<file path="config.mk">
export PLATFORM = ihp-sg13g2
export DESIGN_NAME = fetch_sequencer
export DESIGN_NICKNAME = d
export VERILOG_FILES = /design/src/rtl/fetch_pkg.sv /design/src/rtl/if_id_reg.sv /design/src/rtl/fetch_sequencer.sv
export SDC_FILE = /design/constraint.sdc
export NUM_CORES = 1
export LEC_CHECK = 0
export ABC_AREA = 0
export BUFFER_PORTS_ARGS = -buffer_cell sg13g2_buf_4
export CORE_AREA = 20 20 134 137
export CTS_CLUSTER_DIAMETER = 60
export DETAILED_ROUTE_END_ITERATION = 8
export DIE_AREA = 0 0 154 157
export HOLD_SLACK_MARGIN = 0.06
export PLACE_DENSITY = 0.94
export SLEW_MARGIN = 20
export SYNTH_ARGS = -nofsm -noshare
export SYNTH_HDL_FRONTEND = slang
export SYNTH_HIERARCHICAL = 1
export SYNTH_SLANG_ARGS = --single-unit
</file>
<file path="constraint.sdc">
create_clock -name clk -period 3.8 [get_ports clk]
set_input_delay 0.76 -clock clk [delete_from_list [all_inputs] [get_ports clk]]
set_output_delay 0.76 -clock clk [all_outputs]
set_load 0.01 [all_outputs]
</file>
<file path="src/rtl/fetch_pkg.sv">
// Shared types and constants for the instruction-fetch controller.
package fetch_pkg;

    typedef enum logic [1:0] {
        StBoot   = 2'd0,
        StRun    = 2'd1,
        StHalted = 2'd2
    } fetch_state_e;

    localparam int unsigned PC_STEP     = 4;
    localparam logic [15:0] NOP_INS_DEF = 16'h0000;

    // Redirect targets are byte addresses; instructions are word aligned.
    function automatic logic [31:0] align_pc(input logic [31:0] addr);
        return {addr[31:2], 2'b00};
    endfunction

endpackage

</file>
<file path="src/rtl/if_id_reg.sv">
// IF/ID pipeline register: captured instruction, its PC+4 and a valid flag.
module if_id_reg
    import fetch_pkg::*;
#(
    parameter int unsigned      ADDR_W  = 16,
    parameter int unsigned      INS_W   = 16,
    parameter logic [INS_W-1:0] NOP_INS = INS_W'(NOP_INS_DEF)
) (
    input  logic              clk,
    input  logic              rst,
    input  logic              hold,
    input  logic              flush,
    input  logic [INS_W-1:0]  load_ins,
    input  logic [ADDR_W-1:0] load_pc,
    output logic [INS_W-1:0]  ins,
    output logic [ADDR_W-1:0] pc,
    output logic              valid
);

    logic [INS_W-1:0]  ins_q;
    logic [ADDR_W-1:0] pc_q;
    logic              valid_q;

    // Flush wins over hold so a redirect can kill a stalled slot.
    always_ff @(posedge clk) begin
        if (rst || flush) begin
            ins_q   <= NOP_INS;
            pc_q    <= '0;
            valid_q <= 1'b0;
        end else if (!hold) begin
            ins_q   <= load_ins;
            pc_q    <= load_pc;
            valid_q <= 1'b1;
        end
    end

    assign ins   = ins_q;
    assign pc    = pc_q;
    assign valid = valid_q;

endmodule

</file>
<file path="src/rtl/fetch_sequencer.sv">
// Instruction-fetch controller: owns the PC, drives imem, fills IF/ID and
// handles stall, redirect, end-of-program and halt/resume.
module fetch_sequencer
    import fetch_pkg::*;
#(
    parameter int unsigned       ADDR_W    = 16,
    parameter int unsigned       INS_W     = 16,
    parameter int unsigned       MEM_WORDS = 16,
    parameter logic [ADDR_W-1:0] RESET_PC  = '0,
    parameter logic [INS_W-1:0]  NOP_INS   = INS_W'(NOP_INS_DEF)
) (
    input  logic              clk,
    input  logic              rst,
    input  logic              stall,
    input  logic              redirect,
    input  logic [ADDR_W-1:0] redirect_pc,
    input  logic              halt_req,
    input  logic              resume,
    output logic [ADDR_W-1:0] imem_addr,
    input  logic [INS_W-1:0]  imem_ins,
    output logic [INS_W-1:0]  if_id_ins,
    output logic [ADDR_W-1:0] if_id_pc,
    output logic              if_id_valid,
    output logic [ADDR_W-1:0] pc,
    output logic              halted,
    output logic [15:0]       fetch_count
);

    localparam logic [ADDR_W:0]   MEM_END = (ADDR_W+1)'(MEM_WORDS * PC_STEP);
    localparam logic [ADDR_W-1:0] LAST_PC = ADDR_W'(MEM_WORDS * PC_STEP - PC_STEP);
    localparam logic [ADDR_W-1:0] STEP    = ADDR_W'(PC_STEP);

    fetch_state_e      state_q, state_d;
    logic [ADDR_W-1:0] pc_q, pc_d, pc_next, target;
    logic [15:0]       count_q;
    logic              capture, flush, target_oob, pc_in_range;

    assign target      = ADDR_W'(align_pc(32'(redirect_pc)));
    assign target_oob  = {1'b0, target} >= MEM_END;
    assign pc_in_range = {1'b0, pc_q} < MEM_END;
    assign pc_next     = pc_q + STEP;

    always_comb begin
        state_d = state_q;
        pc_d    = pc_q;
        capture = 1'b0;
        flush   = 1'b0;
        unique case (state_q)
            StBoot: state_d = StRun;
            StRun: begin
                if (redirect) begin
                    pc_d    = target;
                    flush   = 1'b1;
                    state_d = target_oob ? StHalted : StRun;
                end else if (halt_req) begin
                    flush   = 1'b1;
                    state_d = StHalted;
                end else if (!stall) begin
                    capture = 1'b1;
                    pc_d    = pc_next;
                    // No wrap: fetching the last word ends the program.
                    if (pc_q == LAST_PC) state_d = StHalted;
                end
            end
            StHalted: begin
                if (redirect) begin
                    pc_d  = target;
                    flush = 1'b1;
                    if (!target_oob) state_d = StRun;
                end else begin
                    // Under stall IF/ID keeps its word so downstream can drain.
                    flush = !stall;
                    if (resume && pc_in_range) state_d = StRun;
                end
            end
            default: state_d = StBoot;
        endcase
    end

    always_ff @(posedge clk) begin
        if (rst) begin
            state_q <= StBoot;
            pc_q    <= RESET_PC;
            count_q <= '0;
        end else begin
            state_q <= state_d;
            pc_q    <= pc_d;
            if (capture && count_q != 16'hFFFF) count_q <= count_q + 16'd1;
        end
    end

    if_id_reg #(
        .ADDR_W (ADDR_W),
        .INS_W  (INS_W),
        .NOP_INS(NOP_INS)
    ) u_if_id_reg (
        .clk     (clk),
        .rst     (rst),
        .hold    (!capture),
        .flush   (flush),
        .load_ins(imem_ins),
        .load_pc (pc_next),
        .ins     (if_id_ins),
        .pc      (if_id_pc),
        .valid   (if_id_valid)
    );

    assign imem_addr   = pc_q;
    assign pc          = pc_q;
    assign halted      = (state_q == StHalted);
    assign fetch_count = count_q;

endmodule

</file>
==> out/metrics.cfg <==
[status]
status=finished, violations left
violations=fanout limit

[detailed_routing]
vias_per_cell=5.71
vias=3619
detail-route-antenna-nets=0
metal3_wirelength_um=6830
drc=0
firstDrtPassIters=4
metal4_length_um=405
wl_metal2_um=8420
wl_per_cell_um=24.7
wl_um=15700
drt_first_iter_violations=271

[pwr]
power_uw=1670
p_leak_uw=0.297
ir_worst_vdd_mv=2.85
power.density_nw_per_um2=180

[global_route]
gr-usage-metal3_pct=13.5
use_metal4_pct=0.0779
grt_max_degree=17
grt_usage_pct=9.00
antenna_found_initial=0
grtUsagemetal2_pct=23.8
top_usage_layer=Metal2
grt_pass1_wl_um=24400
grt_pass1_vias=3612
gr-total-overflow=0

[worst_setup_path]
worstPathArrival_ps=2190
cp-start-kind=input pin
end_kind=flip-flop
cp.required_ps=4000
r2r_cells=9
r2r-start=state_q[1]$_SDFFE_PP0P_
worst-path-max-fanout=8
startpoint=redirect
reg2reg_slack_ps=2020
worstSetupPathType=in -> reg
critPathTopFamily=buffers and inverters
cpPeakStageDelay_ps=330
cp.buffers_inverters=6
r2r_end=u_if_id_reg/pc[8]$_SDFFE_PP0N_
path_common_cell=buf_1
cp_cell_sequence=buf_4 -> nor4_2 -> inv_1 -> buf_1 -> buf_1 -> buf_1 -> buf_1 -> nand2b_1 -> a21oi_2
slowest_stage=nor4_2

[cts]
clkSlewWorstSetupHoldPaths_ps=30
cts_hold_buf=0
clk_latency_ps=330
cts_sinks=65
cts_tree=done
cts-resized-gates=0
ctsLongestPathBuffers=2
cts_buffers=17
cts_root_buffer=buf_4
cts_setup_buffers=0
htree_levels=4

[timing]
tns_ps=0
fanout_violations=1
setup-violations-final=0
clock_skew_ps=3.22
rsz0062_at_grt=no
max_slew_margin_pct=80.3
finalCritPeriodShare_pct=52.3
max_freq_mhz=503
hold_viol=0
period_minus_slack_ps=1990
drv_slew=0
worst_slew_pin_slew_ps=494

[layout]
finalNetCount=659
drive_gt1_share_pct=25.7
final_cell_mix=buf_4, dfrbpq_1, tiehi, nand2_1, buf_1
final_cell_area_um2=9240
fin_util_pct=71.6
layout_commonest_cell=buf_4
n_fill_cell=584
area_growth_pct=33.7
antenna_cells=0

[floorplanning]
die_area_um2=24200
die_h_um=157
start_util_pct=53.6
taps=0
fp.coreArea_um2=12900
io_pins=120
chipWidth_um=154
rows=30

[place]
placedInstanceArea_um2=8770
dp_hpwl_um=12500
io_buffer_count=113
gp_congestion=0.582

[job]
cap_violations=0

[synthesis]
yosysSeqAreaShare_pct=46.1
synth_warnings=4
yosys_register_bits=65
synth_cell_types=33
synth_comb_area_leader=simple AND/OR/NAND/NOR gates
synth.area.mux_share_pct=0.263
netlist_instances=430
synthSimpleGateAreaFrac_pct=25.7
syn-cell-area_um2=6910
synth_xor_area_share_pct=3.99
avgSynthCellArea_um2=16.1
synth_compound_area_share_pct=15.1

[min_path]
worstHoldStart=u_if_id_reg/pc[6]$_SDFFE_PP0N_
min_path_type=reg -> reg
hold_depth=2
min_to=u_if_id_reg/pc[6]$_SDFFE_PP0N_

==> kinds of logic after synthesis <==
| logic type | after synthesis |
|---|---|
| AO/OA/AOI/OAI | 94 |
| flip-flops | 65 |
| other | 3 |
| buffers and inverters | 55 |
| AND/OR/NAND/NOR | 193 |
| XOR/XNOR | 19 |
| multiplexers | 1 |
==> state kept, by name (all words and copies together), names as in the netlist <==
register	flops
fetch_count	16
state_q	2
imem_addr	14
u_if_id_reg/pc	16
u_if_id_reg/ins	16
u_if_id_reg/valid	1
==> synthesized netlist by cell type <==
cell      instances  share of area [%]
xnor2_1           6                1.3
buf_2            11                1.4
a21oi_2          30                6.3
dfrbpq_1         65                 46
buf_16            3                2.0
buf_8             3                1.0
xor2_1           13                2.7
o21ai_1          27                3.5
nor2b_1           9                1.2
inv_1            12               0.95
nor2_1           22                2.3
nor4_2            2               0.63
nand2b_2          1               0.21
mux2_1            1               0.26
nand3_1          10                1.3
buf_4             4               0.84
nand2b_1         32                4.2
or2_1             7               0.92
buf_1            22                2.3
and2_1           16                2.1
nor3_1           15                2.0
or4_1             1               0.21
a21o_1            3               0.55
a21oi_1          27                3.5
nand3b_1          2               0.37
and4_1           10                2.1
nor4_1            7                1.1
a221oi_1          1               0.21
tiehi             2               0.21
nand4_1          17                2.7
tielo             1               0.11
nand2_1          42                4.4
a22oi_1           6               0.94
==> worst max path at each step <==
stage,slack [ps],to,depth (start not counted)
6_report,1810,u_if_id_reg/pc[8]$_SDFFE_PP0N_,9
5_1_grt,1740,u_if_id_reg/pc[6]$_SDFFE_PP0N_,9
4_1_cts,1860,u_if_id_reg/pc[3]$_SDFFE_PP0N_,9
3_5_place_dp,1510,u_if_id_reg/pc[3]$_SDFFE_PP0N_,9
3_3_place_gp,1580,u_if_id_reg/pc[3]$_SDFFE_PP0N_,9
2_1_floorplan,2190,fetch_count[8]$_SDFFE_PP0P_,6
==> power by group <==
| group | internal (uW) | switching (uW) |
|---|---|---|
| Combinational | 75.6 | 95.8 |
| Sequential | 948 | 13.9 |
| Clock | 329 | 205 |
==> layer usage <==
metal   vias up  share of wire [%]
Metal1     1842                  -
Metal2     1667                 54
Metal3      110                 44
Metal4        0                2.6
Metal5        -                  0
==> area by class of cell <==
class / instances / area [um2] / share of cell area, %
Clock buffer: 17 / 392 / 4.24
Clock inverter: 15 / 81.6 / 0.884
Inverter: 12 / 65.3 / 0.707
Multi-Input combinational cell: 307 / 3110 / 33.7
Sequential cell: 65 / 3180 / 34.5
Tie cell: 71 / 515 / 5.58
Timing Repair Buffer: 147 / 1890 / 20.4
==> per-stage QoR <==
stage / std cells / hold slack [ps] / setup slack, ps
final: 634 / 308 / 1810
after global routing: 634 / 320 / 1740
after CTS: 634 / 309 / 1860
after detailed placement: 602 / 294 / 1510
after global placement: 602 / 285 / 1580
after floorplan: 498 / 294 / 2190
==> worst register-to-register path: cells and delay by family (launching register included) <==
kind	cells	stage delay (ps)
buf+inv	5	800
simple gates	3	550
flops	1	210
compound gates	1	80
Note: power is estimated with default switching activity, not from simulation.
